$ cat config.mk
export PLATFORM = ihp-sg13g2
export DESIGN_NAME = popcount_seq_flat
export DESIGN_NICKNAME = d
export VERILOG_FILES = /design/src/rtl/popcount_seq_if.sv /design/src/rtl/popcount_seq.sv /design/src/flat_wrapper.sv
export SDC_FILE = /design/constraint.sdc
export NUM_CORES = 1
export LEC_CHECK = 0
export BUFFER_PORTS_ARGS = -buffer_cell sg13g2_buf_1
export CAP_MARGIN = 20
export CORE_ASPECT_RATIO = 0.5
export CORE_MARGIN = 20
export CORE_UTILIZATION = 40
export DETAILED_ROUTE_END_ITERATION = 8
export SLEW_MARGIN = 20
export SYNTH_ARGS = -nofsm -noshare
export SYNTH_HDL_FRONTEND = slang
export SYNTH_SLANG_ARGS = --single-unit
$ cat constraint.sdc
create_clock -name clk -period 2 [get_ports clk]
set_input_delay 0 -clock clk [delete_from_list [all_inputs] [get_ports clk]]
set_output_delay 0 -clock clk [all_outputs]
set_load 0.05 [all_outputs]
$ cat src/rtl/popcount_seq_if.sv
// Request/result bundle for the sequential ones-counter.
// The requester drives start/din. The counter returns busy, done, count and majority.
interface popcount_seq_if #(
   parameter int WIDTH = 16
);
   localparam int CW = $clog2(WIDTH + 1);

   logic             start;
   logic [WIDTH-1:0] din;
   logic             busy;
   logic             done;
   logic [CW-1:0]    count;
   logic             majority;

   modport master (
      output start,
      output din,
      input  busy,
      input  done,
      input  count,
      input  majority
   );

   modport slave (
      input  start,
      input  din,
      output busy,
      output done,
      output count,
      output majority
   );
endinterface

$ cat src/rtl/popcount_seq.sv
// Sequential ones-counter and majority engine.
// A WIDTH-bit word is latched on start. Its set bits are summed CHUNK bits per clock.
// The result is published with a one-cycle done pulse.
module popcount_seq #(
   parameter int WIDTH = 16,
   parameter int CHUNK = 4
) (
   input  logic                clk,
   input  logic                rst,
   popcount_seq_if.slave       bus
);
   localparam int NSTEP = (WIDTH + CHUNK - 1) / CHUNK;
   localparam int PW    = NSTEP * CHUNK;
   localparam int CW    = $clog2(WIDTH + 1);
   localparam int SW    = (NSTEP > 1) ? $clog2(NSTEP) : 1;

   typedef enum logic [0:0] {
      ST_IDLE  = 1'b0,
      ST_COUNT = 1'b1
   } state_t;

   // Number of set bits in one chunk; CHUNK <= WIDTH so the sum always fits in CW bits.
   function automatic logic [CW-1:0] chunk_ones(input logic [CHUNK-1:0] v);
      logic [CW-1:0] ones;
      ones = {CW{1'b0}};
      for (int i = 0; i < CHUNK; i++) begin
         ones = ones + CW'(v[i]);
      end
      return ones;
   endfunction

   state_t        state_r;
   logic [PW-1:0] shift_r;
   logic [CW-1:0] acc_r;
   logic [SW-1:0] step_r;
   logic          busy_r;
   logic          done_r;
   logic [CW-1:0] count_r;
   logic          majority_r;

   logic [CW-1:0] acc_next_s;
   logic          last_step_s;

   // Running sum including the chunk at the bottom of the shift register, and last-step detect.
   always_comb begin
      acc_next_s  = acc_r + chunk_ones(shift_r[CHUNK-1:0]);
      last_step_s = (step_r == SW'(NSTEP - 1));
   end

   // Control FSM with datapath; every output is a register.
   always_ff @(posedge clk) begin
      if (rst) begin
         state_r    <= ST_IDLE;
         shift_r    <= {PW{1'b0}};
         acc_r      <= {CW{1'b0}};
         step_r     <= {SW{1'b0}};
         busy_r     <= 1'b0;
         done_r     <= 1'b0;
         count_r    <= {CW{1'b0}};
         majority_r <= 1'b0;
      end else begin
         case (state_r)
            ST_IDLE: begin
               done_r <= 1'b0;
               if (bus.start) begin
                  // The MSB side is zero-padded so the last partial chunk adds nothing extra.
                  shift_r <= PW'(bus.din);
                  acc_r   <= {CW{1'b0}};
                  step_r  <= {SW{1'b0}};
                  busy_r  <= 1'b1;
                  state_r <= ST_COUNT;
               end else begin
                  busy_r  <= 1'b0;
                  state_r <= ST_IDLE;
               end
            end
            ST_COUNT: begin
               acc_r   <= acc_next_s;
               shift_r <= shift_r >> CHUNK;
               step_r  <= step_r + SW'(1);
               if (last_step_s) begin
                  count_r    <= acc_next_s;
                  majority_r <= (acc_next_s > CW'(WIDTH / 2));
                  done_r     <= 1'b1;
                  busy_r     <= 1'b0;
                  state_r    <= ST_IDLE;
               end else begin
                  done_r     <= 1'b0;
                  busy_r     <= 1'b1;
                  state_r    <= ST_COUNT;
               end
            end
            default: begin
               state_r <= ST_IDLE;
               busy_r  <= 1'b0;
               done_r  <= 1'b0;
            end
         endcase
      end
   end

   assign bus.busy     = busy_r;
   assign bus.done     = done_r;
   assign bus.count    = count_r;
   assign bus.majority = majority_r;
endmodule
$ cat src/flat_wrapper.sv
// flat-port wrapper written by rule: the top's interface ports become plain ports
module popcount_seq_flat 
#(
   parameter int WIDTH = 16,
   parameter int CHUNK = 4
)
  (clk, rst, bus_start, bus_din, bus_busy, bus_done, bus_count, bus_majority);
  popcount_seq_if #(.WIDTH(WIDTH)) bus_i ();
  input  logic clk;
  input  logic rst;
  input wire logic [$bits(bus_i.start)-1:0] bus_start;
  input wire logic [$bits(bus_i.din)-1:0] bus_din;
  output wire logic [$bits(bus_i.busy)-1:0] bus_busy;
  output wire logic [$bits(bus_i.done)-1:0] bus_done;
  output wire logic [$bits(bus_i.count)-1:0] bus_count;
  output wire logic [$bits(bus_i.majority)-1:0] bus_majority;
  assign bus_i.start = bus_start;
  assign bus_i.din = bus_din;
  assign bus_busy = bus_i.busy;
  assign bus_done = bus_i.done;
  assign bus_count = bus_i.count;
  assign bus_majority = bus_i.majority;
  popcount_seq #(.WIDTH(WIDTH), .CHUNK(CHUNK)) u_core (.clk(clk), .rst(rst), .bus(bus_i));
endmodule
$ cat ihp-sg13g2_excerpts/config.mk
# Some lines of ihp-sg13g2/config.mk
# A value set with ?= is a default, which the design's own settings replace.
export DONT_USE_CELLS += \
sg13g2_lgcp_1 \
sg13g2_sighold \
sg13g2_slgcp_1 \
sg13g2_dfrbp_2
export MIN_ROUTING_LAYER    ?= Metal2
export MAX_ROUTING_LAYER    ?= Metal5
$ cat ihp-sg13g2_excerpts/tech.lef
# Some lines of ihp-sg13g2/lef/sg13g2_tech.lef
LAYER Metal2
  TYPE ROUTING ;
  DIRECTION VERTICAL ;
  PITCH 0.48 ;
  WIDTH 0.20 ;
END Metal2
LAYER Metal3
  TYPE ROUTING ;
  DIRECTION HORIZONTAL ;
  PITCH 0.42 ;
  WIDTH 0.20 ;
END Metal3
LAYER Metal4
  TYPE ROUTING ;
  DIRECTION VERTICAL ;
  PITCH 0.48 ;
  WIDTH 0.20 ;
END Metal4
LAYER Metal5
  TYPE ROUTING ;
  DIRECTION HORIZONTAL ;
  PITCH 0.42 ;
  WIDTH 0.20 ;
END Metal5
# Some lines of ihp-sg13g2/lef/sg13g2_stdcell.lef
SITE CoreSite
  CLASS CORE ;
  SIZE 0.48 BY 3.78 ;
END CoreSite
$ cat ihp-sg13g2_excerpts/setRC.tcl
# Some lines of ihp-sg13g2/setRC.tcl
# Resistance in kohm and capacitance in pF, per um of wire. Final timing uses extracted values instead.
set_layer_rc -layer Metal2 -resistance 2.53519E-03 -capacitance 1.69121E-04
set_layer_rc -layer Metal3 -resistance 1.54329E-03 -capacitance 1.82832E-04
set_layer_rc -layer Metal4 -resistance 6.31424E-04 -capacitance 1.66454E-04
set_layer_rc -layer Metal5 -resistance 6.84051E-04 -capacitance 8.57431E-05
set_wire_rc -signal -resistance 2.07259E-03 -capacitance 1.73072E-04
set_wire_rc -clock -resistance 2.48603E-03 -capacitance 1.44812E-04
$ cat ihp-sg13g2_excerpts/cells.lib
/* Parts of the Liberty data used for synthesis and timing (excerpt, values as in the source). It
   holds, for a selection of cell families, the type with the most instances after synthesis (run
   1). Some cells of the worst setup path after synthesis (run 1) are included. Delay tables are
   given for some arcs of that path, cut to the rows and columns near its slews and loads. Of an
   arc's conditions, only those that set its delay on the path are kept. The other tables are
   samples, cut to their first index points. Other cells, attributes and tables are omitted. */
/* ihp-sg13g2/lib/sg13g2_stdcell_typ_1p20V_25C.lib */
library (sg13g2_stdcell_typ_1p20V_25C) {
  delay_model : table_lookup;
  capacitive_load_unit (1,pf);
  leakage_power_unit : "1pW";
  time_unit : "1ns";
  voltage_unit : "1V";
  nom_temperature : 25;
  nom_voltage : 1.2;
  operating_conditions (sg13g2_stdcell_typ_1p20V_25C) {
    process : 1;
    temperature : 25;
    voltage : 1.2;
  }
  lu_table_template (TIMING_DELAY_7x7ds1) {
    variable_1 : input_net_transition;
    variable_2 : total_output_net_capacitance;
  }
  power_lut_template (passive_POWER_7x1ds1) {
    variable_1 : input_transition_time;
  }
  cell (sg13g2_a21oi_1) {
    area : 9.072;
    cell_leakage_power : 114.477;
    pin (Y) {
      direction : "output";
      function : "!((A1*A2)+B1)";
    }
    pin (A1) {
      direction : "input";
      capacitance : 0.00301392;
    }
    pin (A2) {
      direction : "input";
      capacitance : 0.00304949;
    }
    pin (B1) {
      direction : "input";
      capacitance : 0.00287829;
    }
  }
  cell (sg13g2_a21oi_2) {
    area : 14.5152;
    pin (Y) {
      direction : "output";
      function : "!((A1*A2)+B1)";
      timing () {
        related_pin : "A1";
        timing_sense : negative_unate;
        timing_type : combinational;
        cell_rise (TIMING_DELAY_7x7ds1) {
          index_1 ("0.0186, 0.0966");
          index_2 ("0.001, 0.0468");
          values ( \
            "0.0426892, 0.17852", \
            "0.0672979, 0.210893" \
          );
        }
      }
    }
    pin (A1) {
      direction : "input";
      capacitance : 0.00581304;
    }
    pin (A2) {
      direction : "input";
      capacitance : 0.00608028;
    }
    pin (B1) {
      direction : "input";
      capacitance : 0.00564011;
    }
  }
  cell (sg13g2_a22oi_1) {
    area : 10.8486;
    pin (Y) {
      direction : "output";
      function : "!((A1*A2)+(B1*B2))";
      timing () {
        related_pin : "A2";
        timing_sense : negative_unate;
        timing_type : combinational;
        when : "(A1 * B1)";
        cell_fall (TIMING_DELAY_7x7ds1) {
          index_1 ("0.0186, 0.0966");
          index_2 ("0.001, 0.0234, 0.039");
          values ( \
            "0.0483823, 0.143352, 0.207556", \
            "0.0785711, 0.180684, 0.24529" \
          );
        }
      }
    }
    pin (A1) {
      direction : "input";
      capacitance : 0.00310361;
    }
    pin (A2) {
      direction : "input";
      capacitance : 0.00309569;
    }
    pin (B1) {
      direction : "input";
      capacitance : 0.00303787;
    }
    pin (B2) {
      direction : "input";
      capacitance : 0.00301539;
    }
  }
  cell (sg13g2_buf_16) {
    area : 45.36;
    pin (X) {
      direction : "output";
      function : "A";
      timing () {
        related_pin : "A";
        timing_sense : positive_unate;
        timing_type : combinational;
        cell_rise (TIMING_DELAY_7x7ds1) {
          index_1 ("0.0186, 0.0966");
          index_2 ("0.001, 0.3744");
          values ( \
            "0.0559696, 0.129942", \
            "0.09361, 0.168776" \
          );
        }
      }
    }
    pin (A) {
      direction : "input";
      capacitance : 0.0170499;
    }
  }
  cell (sg13g2_dfrbpq_1) {
    area : 48.9888;
    cell_leakage_power : 510.516;
    pin (Q) {
      direction : "output";
      function : "IQ";
      timing () {
        related_pin : "CLK";
        timing_sense : non_unate;
        timing_type : rising_edge;
        cell_rise (TIMING_DELAY_7x7ds1) {
          index_1 ("0.0186, 0.0966");
          index_2 ("0.001, 0.0234, 0.039");
          values ( \
            "0.156312, 0.221556, 0.264872", \
            "0.193883, 0.259702, 0.303134" \
          );
        }
      }
    }
    pin (CLK) {
      direction : "input";
      capacitance : 0.00276968;
      internal_power () {
        rise_power (passive_POWER_7x1ds1) {
          index_1 ("0.0186, 0.0966, 0.174");
          values ( \
            "0.0110468, 0.0106605, 0.0106869" \
          );
        }
      }
    }
    pin (D) {
      direction : "input";
      capacitance : 0.00141962;
    }
    pin (RESET_B) {
      direction : "input";
      capacitance : 0.00508666;
    }
    ff (IQ,IQN) {
      clear : "RESET_B'";
      clocked_on : "CLK";
      next_state : "D";
    }
  }
  cell (sg13g2_mux2_1) {
    area : 18.144;
    pin (X) {
      direction : "output";
      function : "(!S*A0)+(S*A1)";
      timing () {
        related_pin : "S";
        timing_sense : negative_unate;
        timing_type : combinational;
        when : "(A0 * !A1)";
        cell_fall (TIMING_DELAY_7x7ds1) {
          index_1 ("0.0186, 0.0966, 0.174");
          index_2 ("0.001, 0.0234");
          values ( \
            "0.138607, 0.204684", \
            "0.171992, 0.237997", \
            "0.193266, 0.259153" \
          );
        }
      }
    }
    pin (A0) {
      direction : "input";
      capacitance : 0.00278055;
    }
    pin (A1) {
      direction : "input";
      capacitance : 0.00288461;
    }
    pin (S) {
      direction : "input";
      capacitance : 0.00505031;
    }
  }
  cell (sg13g2_nand2_1) {
    area : 7.2576;
    cell_leakage_power : 81.2456;
    pin (Y) {
      direction : "output";
      function : "!(A*B)";
    }
    pin (A) {
      direction : "input";
      capacitance : 0.00288593;
    }
    pin (B) {
      direction : "input";
      capacitance : 0.00297812;
    }
  }
  cell (sg13g2_nand4_1) {
    area : 10.8864;
    pin (Y) {
      direction : "output";
      function : "!(A*B*C*D)";
      timing () {
        related_pin : "B";
        timing_sense : negative_unate;
        timing_type : combinational;
        cell_fall (TIMING_DELAY_7x7ds1) {
          index_1 ("0.0186, 0.0966");
          index_2 ("0.001, 0.0234, 0.039");
          values ( \
            "0.0712232, 0.249198, 0.371532", \
            "0.0971045, 0.281225, 0.404159" \
          );
        }
      }
    }
    pin (A) {
      direction : "input";
      capacitance : 0.00287103;
    }
    pin (B) {
      direction : "input";
      capacitance : 0.00301034;
    }
    pin (C) {
      direction : "input";
      capacitance : 0.00302907;
    }
    pin (D) {
      direction : "input";
      capacitance : 0.00299934;
    }
  }
  cell (sg13g2_nor2_1) {
    area : 7.2576;
    cell_leakage_power : 82.9235;
    pin (Y) {
      direction : "output";
      function : "!(A+B)";
    }
    pin (A) {
      direction : "input";
      capacitance : 0.00304068;
    }
    pin (B) {
      direction : "input";
      capacitance : 0.00291906;
    }
  }
  cell (sg13g2_nor2_2) {
    area : 10.8864;
    pin (Y) {
      direction : "output";
      function : "!(A+B)";
      timing () {
        related_pin : "B";
        timing_sense : negative_unate;
        timing_type : combinational;
        cell_rise (TIMING_DELAY_7x7ds1) {
          index_1 ("0.174, 0.3294, 0.6408");
          index_2 ("0.001, 0.0234");
          values ( \
            "0.062146, 0.161613", \
            "0.0767924, 0.204997", \
            "0.0960221, 0.26652" \
          );
        }
      }
    }
    pin (A) {
      direction : "input";
      capacitance : 0.00580332;
    }
    pin (B) {
      direction : "input";
      capacitance : 0.00560432;
    }
  }
}
* Cells and area after synthesis (run 1), for the excerpt's cell types
** Cells by type
- a21oi_1 :: number 43, area 390.1 um^2
- dfrbpq_1 :: number 31, area 1518.7 um^2
- nand2_1 :: number 22, area 159.7 um^2
- nor2_1 :: number 17, area 123.4 um^2
- a22oi_1 :: number 5, area 54.2 um^2
- nand4_1 :: number 4, area 43.5 um^2
- mux2_1 :: number 3, area 54.4 um^2
- nor2_2 :: number 3, area 32.7 um^2
- buf_16 :: number 2, area 90.7 um^2
- a21oi_2 :: number 2, area 29.0 um^2
- other types (20) :: number 93, area 939.9 um^2
- total :: number 225, area 3436.3 um^2

* Worst setup path after synthesis (run 1), arc by arc
OpenSTA, ideal clock, no wires.
** Start of the path
- Path type :: reg2reg
- Clock arrival at the launching flip-flop :: 0.0000 ns
** Arcs
- dfrbpq_1 :: arc CLK->Q, transitions rise->rise, input transition 0.0000 ns, load 0.0173 pF, cell delay 0.1948 ns, output arrival 0.1948 ns
- buf_16 :: arc A->X, transitions rise->rise, input transition 0.0798 ns, load 0.0380 pF, cell delay 0.0930 ns, output arrival 0.2878 ns
- a22oi_1 :: arc A2->Y, transitions rise->fall, input transition 0.0262 ns, load 0.0030 pF, cell delay 0.0600 ns, output arrival 0.3478 ns
- a22oi_1 :: arc A2->Y, transitions fall->rise, input transition 0.0494 ns, load 0.0056 pF, cell delay 0.1006 ns, output arrival 0.4484 ns
- nand4_1 :: arc B->Y, transitions rise->fall, input transition 0.0897 ns, load 0.0164 pF, cell delay 0.2213 ns, output arrival 0.6698 ns
- nor2_2 :: arc B->Y, transitions fall->rise, input transition 0.2166 ns, load 0.0102 pF, cell delay 0.1103 ns, output arrival 0.7800 ns
- mux2_1 :: arc S->X, transitions rise->fall, input transition 0.0923 ns, load 0.0059 pF, cell delay 0.1845 ns, output arrival 0.9645 ns
- a21oi_2 :: arc A1->Y, transitions fall->rise, input transition 0.0436 ns, load 0.0014 pF, cell delay 0.0518 ns, output arrival 1.0163 ns
** End of the path
- Arrival :: 1.0163 ns
- Required time :: 1.8792 ns
- Path slack :: 0.8629 ns

==> results of run 1 <==
==> path summary, 6_finish.rpt <==
kind,to,startpoint,slack (ns)
worst min-delay path,u_core.shift_r[4],bus_din[4],0.03
worst min register to register,u_core.shift_r[0],u_core.shift_r[4],0.30
worst max-delay path,u_core.acc_r[4],u_core.acc_r[0],0.57
worst max register to register,u_core.acc_r[4],u_core.acc_r[0],0.57
==> power groups by stage <==
stage / registers, W / logic (W) / clock network, W
global route: 0.000879 / 0.000141 / 0.000356
detailed placement: 0.000887 / 0.000118 / 0
floorplan: 0.000886 / 0.000106 / 0
global placement: 0.000886 / 0.000116 / 0
finish: 0.000878 / 0.000124 / 0.000313
CTS: 0.000877 / 0.000124 / 0.000326
==> synth_stat cells, types with 3 or more instances <==
| master | n |
|---|---|
| a21oi_1 | 43 |
| dfrbpq_1 | 31 |
| nand2_1 | 22 |
| nand2b_1 | 17 |
| nor2_1 | 17 |
| o21ai_1 | 14 |
| buf_1 | 10 |
| nor3_1 | 7 |
| and2_1 | 6 |
| inv_1 | 6 |
| a22oi_1 | 5 |
| xnor2_1 | 5 |
| nand3_1 | 4 |
| nand4_1 | 4 |
| nor2b_1 | 4 |
| and3_1 | 3 |
| buf_4 | 3 |
| buf_8 | 3 |
| mux2_1 | 3 |
| nand3b_1 | 3 |
| nor2_2 | 3 |
==> cells by family (layout without fill, tap and decap cells) <==
family / after synthesis / after routing
compound gates: 66 / 66
xor+xnor: 7 / 7
buf+inv: 24 / 66
flops: 31 / 31
mux: 3 / 3
other cells: 1 / 31
simple gates: 93 / 93
==> critical path, delay by kind of cell (launching register included) <==
| kind | cells | cell delay, ns |
|---|---|---|
| AO/OA/AOI/OAI | 3 | 0.29 |
| flip-flops | 1 | 0.24 |
| buffers and inverters | 1 | 0.17 |
| AND/OR/NAND/NOR | 2 | 0.42 |
| multiplexers | 1 | 0.19 |
==> stage by stage <==
stage	setup slack (ns)	total power, W	hold WS [ns]	util, %	instances
6_report	0.568	0.00132	0.0256	49.7	297
5_1_grt	0.469	0.00138	0.00971	49.7	297
4_1_cts	0.598	0.00133	0.0187	49.7	297
3_5_place_dp	0.610	0.00100	0.186	46.9	282
3_3_place_gp	0.695	0.00100	0.182	46.9	282
2_1_floorplan	0.863	0.000992	0.119	-	255
==> metal layers <==
layer,track usage [%],part of all wire [%]
Metal5,0,0
Metal4,0,1.8
Metal3,7.31,45
Metal2,11.4,53
==> sequential cells by signal, summed over array words and instances, names as in the netlist <==
name                 cells
u_core.bus.count         5
u_core.bus.done          1
u_core.shift_r          16
u_core.step_r            2
u_core.bus.busy          1
u_core.bus.majority      1
u_core.acc_r             5
==> final cells by class <==
type / count / area [sq um]
fill: 482 / 3980
multi-input combinational: 169 / 1600
timing repair buffer: 50 / 408
tie: 31 / 225
inverter: 6 / 32.7
sequential: 31 / 1520
clock inverter: 1 / 5.44
clock buffer: 9 / 131
==> what timing repair did <==
action,in CTS,in global routing
hold endpoints to repair,8,0
hold buffers,5,0
setup endpoints to repair,0,0
==> flow_metrics.env, run 1 <==
export IMPL_leakage_nw=261
export IMPL_cp_arrival_ns=1.53
export IMPL_cts_sinks=31
export IMPL_rows=16
export IMPL_final_nets=317
export IMPL_fp_dieH_um=106
export IMPL_switching_share_pct=17.6
export IMPL_vias_per_cell=5.47
export IMPL_wire_per_inst_um=19.1
export IMPL_postCtsSetupBuffers=0
export IMPL_drive_gt1_share_pct=5.05
export IMPL_initial_core_util_pct=43.5
export IMPL_hold_viol=0
export IMPL_synth_comb_area_leader="simple AND/OR/NAND/NOR gates"
export IMPL_slew_headroom_pct=88.8
export IMPL_grt_overflow_total=0
export IMPL_worst_path_max_fanout=7
export IMPL_grt_pass1_wl_mm=9.40
export IMPL_synthSimpleGateAreaFrac_pct=23.8
export IMPL_cts_buffers=9
export IMPL_max_freq_mhz=698
export IMPL_synth_area_leaders="dfrbpq_1 44%, a21oi_1 11%, nand2_1 4.6%"
export IMPL_clk_path_buf_depth=2
export IMPL_syn_inst=225
export IMPL_die_area_sq_um=18100
export IMPL_drv_fanout=0
export IMPL_pwr_share_comb_pct=9.4
export IMPL_cp_end_kind="register"
export IMPL_maxSlewViolCount=0
export IMPL_worstSetupPathType="reg2reg"
export IMPL_dpl_hpwl_mm=4.32
export IMPL_cp_required_ns=2.09
export IMPL_synthDistinctLibCells=30
export IMPL_status="finished clean"
export IMPL_synth_xor_area_share_pct=2.96
export IMPL_diodes=0
export IMPL_slowest_stage="nand4_1"
export IMPL_grt_pass1_vias=1651
export IMPL_min_period_ns=1.43
export IMPL_fin_skew_ns=0.00569
export IMPL_io_pins=27
export IMPL_wirelength_mm=5.66
export IMPL_vdd_ir_drop_max_mv=1.65
export IMPL_drt_iter0_drc=84
export IMPL_final_common_cell="buf_1"
export IMPL_area_delta_synth_final_pct=14.1
export IMPL_hold_path_class="in2reg"
export IMPL_synth_mux_area_share_pct=1.58
export IMPL_cpMostUsedCell="a22oi_1"
export IMPL_netlist_area_leader_share_pct=44.2
export IMPL_worst_pin_slew_ns=0.280
export IMPL_clk_pin_slew_ns=0.04
export IMPL_routedLengthmetal2_mm=3.03
export IMPL_slowest_delay_ns=0.28
export IMPL_p_seq_share_pct=66.7
export IMPL_path_cells="buf_1 -> a22oi_1 -> a22oi_1 -> nand4_1 -> nor2_2 -> mux2_1 -> a21oi_2"
export IMPL_drv_cap=0
export IMPL_taps=0
export IMPL_grt_max_degree=9
export IMPL_ys_seq_area_share_pct=44.2
export IMPL_htree_levels=3
export IMPL_syn_area_sq_um=3440
export IMPL_critPathLaunchType="register"
export IMPL_drc_errors=0
export IMPL_core_area_sq_um=7900
export IMPL_metal4_length_um=103
export IMPL_clkPwrFrac_pct=23.8
export IMPL_post_route_period_util_pct=71.6
export IMPL_yosys_warnings=1
export IMPL_cts_tree="built"
export IMPL_wl_metal3_mm=2.53
export IMPL_layout_common_cells="45 x buf_1, 43 x a21oi_1, 31 x dfrbpq_1, 31 x tiehi, 22 x nand2_1"
export IMPL_reg2reg_depth=7
export IMPL_setup_tns_final_ns=0
export IMPL_fin_area_sq_um=3920
export IMPL_synthFlopType="dfrbpq_1"
export IMPL_antenna_found_initial=0
export IMPL_vias=1625
export IMPL_internal_power_w=0.00108
export IMPL_placed_area_sq_um=3700
export IMPL_grtUsageTotal_pct=4.54
export IMPL_rsz0062_at_grt="false"
export IMPL_ctsResizeCount=0
export IMPL_ant_nets=0
export IMPL_power_switching_w=0.000231
export IMPL_whs_path_depth=5
export IMPL_synth_compound_area_share_pct=18.3
export IMPL_power_density_nw_per_um2=335
export IMPL_gp_congestion=0.493
export IMPL_clock_latency_ns=0.22
export IMPL_setup_viol=0
export IMPL_die_w_um=171
export IMPL_yosys_area_top_type="dfrbpq_1"
export IMPL_port_buffers=26
export IMPL_clockRootBuffer="buf_4"
export IMPL_ys_ff_latch=31
export IMPL_avgSynthCellArea_sq_um=15.3
export IMPL_firstDrtPassIters=4
(Power assumes the default switching activity.)
==> inputs of run 2 (changes only) <==
ABC_AREA = 1   (was not set)
CORE_ASPECT_RATIO = not set   (was 0.5)
clock period = 1.2 ns   (was 2 ns; I/O delays follow)
==> run 2 against run 1 <==
  * The flow now finishes with violations (setup timing)
  * Core utilization rose by 7.5 points
  * Synthesized cell count is 23% lower
  * Maximum frequency up 11%
  * Critical path depth grew 7
  * Sequential power rose by 66%
  * Worst setup slack got worse by 0.66 ns
  * Sequential share of layout area rose by 1.6 points
  * Clock skew shrank 0.00072 ns
  * Final area is 3.8% lower
  * Sequential cell count is the same
  * Synthesized area is 19% lower
  * Power is 66% higher
  * Critical path type unchanged
  * Largest cell class is now flip-flops and latches
  * Largest power group unchanged
  * Highest routed layer unchanged
==> flow_metrics.env, run 2 <==
export IMPL_fp_dieH_um=123
export IMPL_taps=0
export IMPL_maxSlewViolCount=0
export IMPL_io_pins=27
export IMPL_drt_iter0_drc=39
export IMPL_syn_area_sq_um=2780
export IMPL_cp_depth=14
export IMPL_antenna_found_initial=0
export IMPL_power_density_nw_per_um2=579
export IMPL_htree_levels=3
export IMPL_drv_cap=0
export IMPL_final_nets=297
export IMPL_violations="setup timing"
export IMPL_drive_gt1_share_pct=11.9
export IMPL_grtUsageTotal_pct=4.89
export IMPL_place_ws_ns=-0.0956
export IMPL_final_common_cell="buf_1"
export IMPL_avgSynthCellArea_sq_um=16.1
export IMPL_initial_core_util_pct=42.1
export IMPL_switching_share_pct=16.7
export IMPL_drv_fanout=0
export IMPL_layout_setup_ws_ns=-0.0932
export IMPL_regMostFlops="u_core.shift_r"
export IMPL_dp_cells=250
export IMPL_grt_overflow_total=0
export IMPL_synthFlopType="dfrbpq_1"
export IMPL_netlist_area_leader_share_pct=54.7
export IMPL_layout_common_cells="57 x buf_1, 31 x tiehi, 29 x dfrbpq_1"
export IMPL_synth_area_leaders="dfrbpq_1 55%, nand2_1 6.8%, a221oi_1 5.2%"
export IMPL_whs_path_depth=3
export IMPL_clock_latency_ns=0.22
export IMPL_diodes=0
export IMPL_setup_viol=5
export IMPL_vias_per_cell=4.87
export IMPL_drc_errors=0
export IMPL_wire_per_inst_um=17.5
export IMPL_slowest_delay_ns=0.21
export IMPL_port_buffers=26
export IMPL_syn_inst=173
export IMPL_final_cells=277
export IMPL_core_area_sq_um=6590
export IMPL_rsz0062_at_grt="true"
export IMPL_cts_sinks=31
export IMPL_path_cells="inv_2 -> nand2_2 -> nand3_1 -> inv_1 -> a21oi_2 -> xnor2_1 -> nand2_2 -> nand2_2 -> nand2_2 -> nand2_2 -> xnor2_1 -> buf_1 -> nand2_2 -> a21oi_2"
export IMPL_synthDistinctLibCells=22
export IMPL_wirelength_mm=4.85
export IMPL_fin_skew_ns=0.00497
export IMPL_yosys_area_top_type="dfrbpq_1"
export IMPL_synth_most_common_cell="dfrbpq_1"
export IMPL_p_seq_share_pct=67.0
export IMPL_grt_pass1_vias=1467
export IMPL_leakage_nw=195
export IMPL_hold_viol=0
export IMPL_cpLargestDelayFamily="simple AND/OR/NAND/NOR gates"
export IMPL_yosys_warnings=1
export IMPL_grt_pass1_wl_mm=8.28
export IMPL_gp_congestion=0.504
export IMPL_internal_power_w=0.00182
export IMPL_clkPwrFrac_pct=23.6
export IMPL_postLayoutCoreUtil_pct=57.2
export IMPL_cp_end_kind="register"
export IMPL_dpl_hpwl_mm=3.70
export IMPL_ant_nets=0
export IMPL_clockRootBuffer="buf_4"
export IMPL_max_freq_mhz=773
export IMPL_vias=1350
export IMPL_cts_tree="built"
export IMPL_status="complete, but fails checks"
export IMPL_critPathLaunchType="register"
export IMPL_die_area_sq_um=15200
export IMPL_clk_pin_slew_ns=0.04
export IMPL_worst_pin_slew_ns=0.242
export IMPL_path_buf_inv=3
export IMPL_reg2reg_from="u_core.shift_r[0]"
export IMPL_multi_input_area_sq_um=1140
export IMPL_cpMostUsedCell="nand2_2"
export IMPL_power_switching_w=0.000365
export IMPL_register_area_sq_um=1520
export IMPL_cp_arrival_ns=1.39
export IMPL_cp_required_ns=1.30
export IMPL_finalPower_w=0.00218
export IMPL_cts_buffers=9
export IMPL_hold_path_class="in2reg"
export IMPL_grt_max_degree=9
export IMPL_clk_path_buf_depth=2
export IMPL_die_w_um=123
export IMPL_worst_path_max_fanout=3
export IMPL_largest_register_ffs=16
export IMPL_area_delta_synth_final_pct=35.7
export IMPL_slew_headroom_pct=90.3
export IMPL_pwr_share_comb_pct=9.5
export IMPL_vdd_ir_drop_max_mv=4.05
export IMPL_post_route_period_util_pct=108
export IMPL_reg2reg_depth=14
export IMPL_ys_ff_latch=31
export IMPL_min_period_ns=1.29
export IMPL_hold_path_startpoint="bus_din[2]"
export IMPL_holdWs_ns=0.0128
export IMPL_slowest_stage="dfrbpq_2"
export IMPL_startpoint="u_core.shift_r[0]"
export IMPL_firstDrtPassIters=4
export IMPL_rows=21
export IMPL_synth_common_cells="31 x dfrbpq_1, 26 x nand2_1, 20 x nor2_1"
export IMPL_worstSetupPathType="reg2reg"
export IMPL_ys_seq_area_share_pct=54.7
export IMPL_fillCellCount=364
-- run 2: cell count changes after synthesis, moves of 4 or more --
cell      before  now
nand2_2        0    6
nand2b_1      17    2
o21ai_1       14    5
nand4_1        4    0
a21oi_1       43    9
inv_1          6   14
nand3_1        4    8
a221oi_1       1   10
nand2_1       22   26
-- run 2: per-layer routing --
| metal | GRT usage [%] | routed length (um) | vias up |
|---|---|---|---|
| Metal1 | - | - | 780 |
| Metal2 | 13.4 | 2760 | 554 |
| Metal3 | 6.94 | 1990 | 16 |
| Metal4 | 0 | 99 | 0 |
| Metal5 | 0 | 0 | - |
-- run 2: cell type report --
type	count	area share, %
tie cells	31	5.97
inverters	16	2.41
clock buffers	9	3.46
clock inverters	1	0.144
repair buffers	72	17.3
flip-flops and latches	31	40.4
multi-input cells	117	30.4
-- run 2: logic make-up after synthesis --
logic type / share of synthesized area [%]
buf+inv: 5.36
simple gates: 23.4
flops: 54.7
other cells: 0.261
xor+xnor: 3.66
compound gates: 12.7
-- run 2: worst reg2reg max path, stage delays in order, from the launching register on --
cell and delay [ns]:
dfrbpq_2 0.21, inv_2 0.04, nand2_2 0.03, nand3_1 0.11
inv_1 0.06, a21oi_2 0.04, xnor2_1 0.12, nand2_2 0.05
nand2_2 0.06, nand2_2 0.04, nand2_2 0.07, xnor2_1 0.13
buf_1 0.11, nand2_2 0.05, a21oi_2 0.06
-- run 2: power by group through the flow --
stage                     logic (W)  clock network, W  registers (W)
after floorplan            0.000106                 0        0.00147
final                      0.000207          0.000514        0.00146
after global routing       0.000234          0.000578        0.00146
after global placement     0.000170                 0        0.00147
after detailed placement   0.000170                 0        0.00147
after CTS                  0.000200          0.000531        0.00146
-- run 2: metrics by stage --
| step | area (sq um) | setup TNS, ns |
|---|---|---|
| floorplan | 3000 | 0 |
| global placement | 3340 | -0.215 |
| detailed placement | 3340 | -0.391 |
| CTS | 3730 | -0.329 |
| global route | 3770 | -1.37 |
| finish | 3770 | -0.308 |
-- run 2: path summary, 6_finish.rpt --
check | to | slack (ns)
max reg2reg | u_core.acc_r[3] | -0.09
min reg2reg | u_core.bus.count[0] | 0.29
min | u_core.shift_r[2] | 0.01
max | u_core.acc_r[3] | -0.09
-- run 2: what timing repair did --
action / 4_1_cts / 5_1_grt
endpoints found under the hold margin: 15 / 0
pin swaps: 4 / 5
gates resized for setup: 3 / 10
setup buffers: 3 / 0
setup endpoints to repair: 7 / 10
hold buffers: 14 / 0
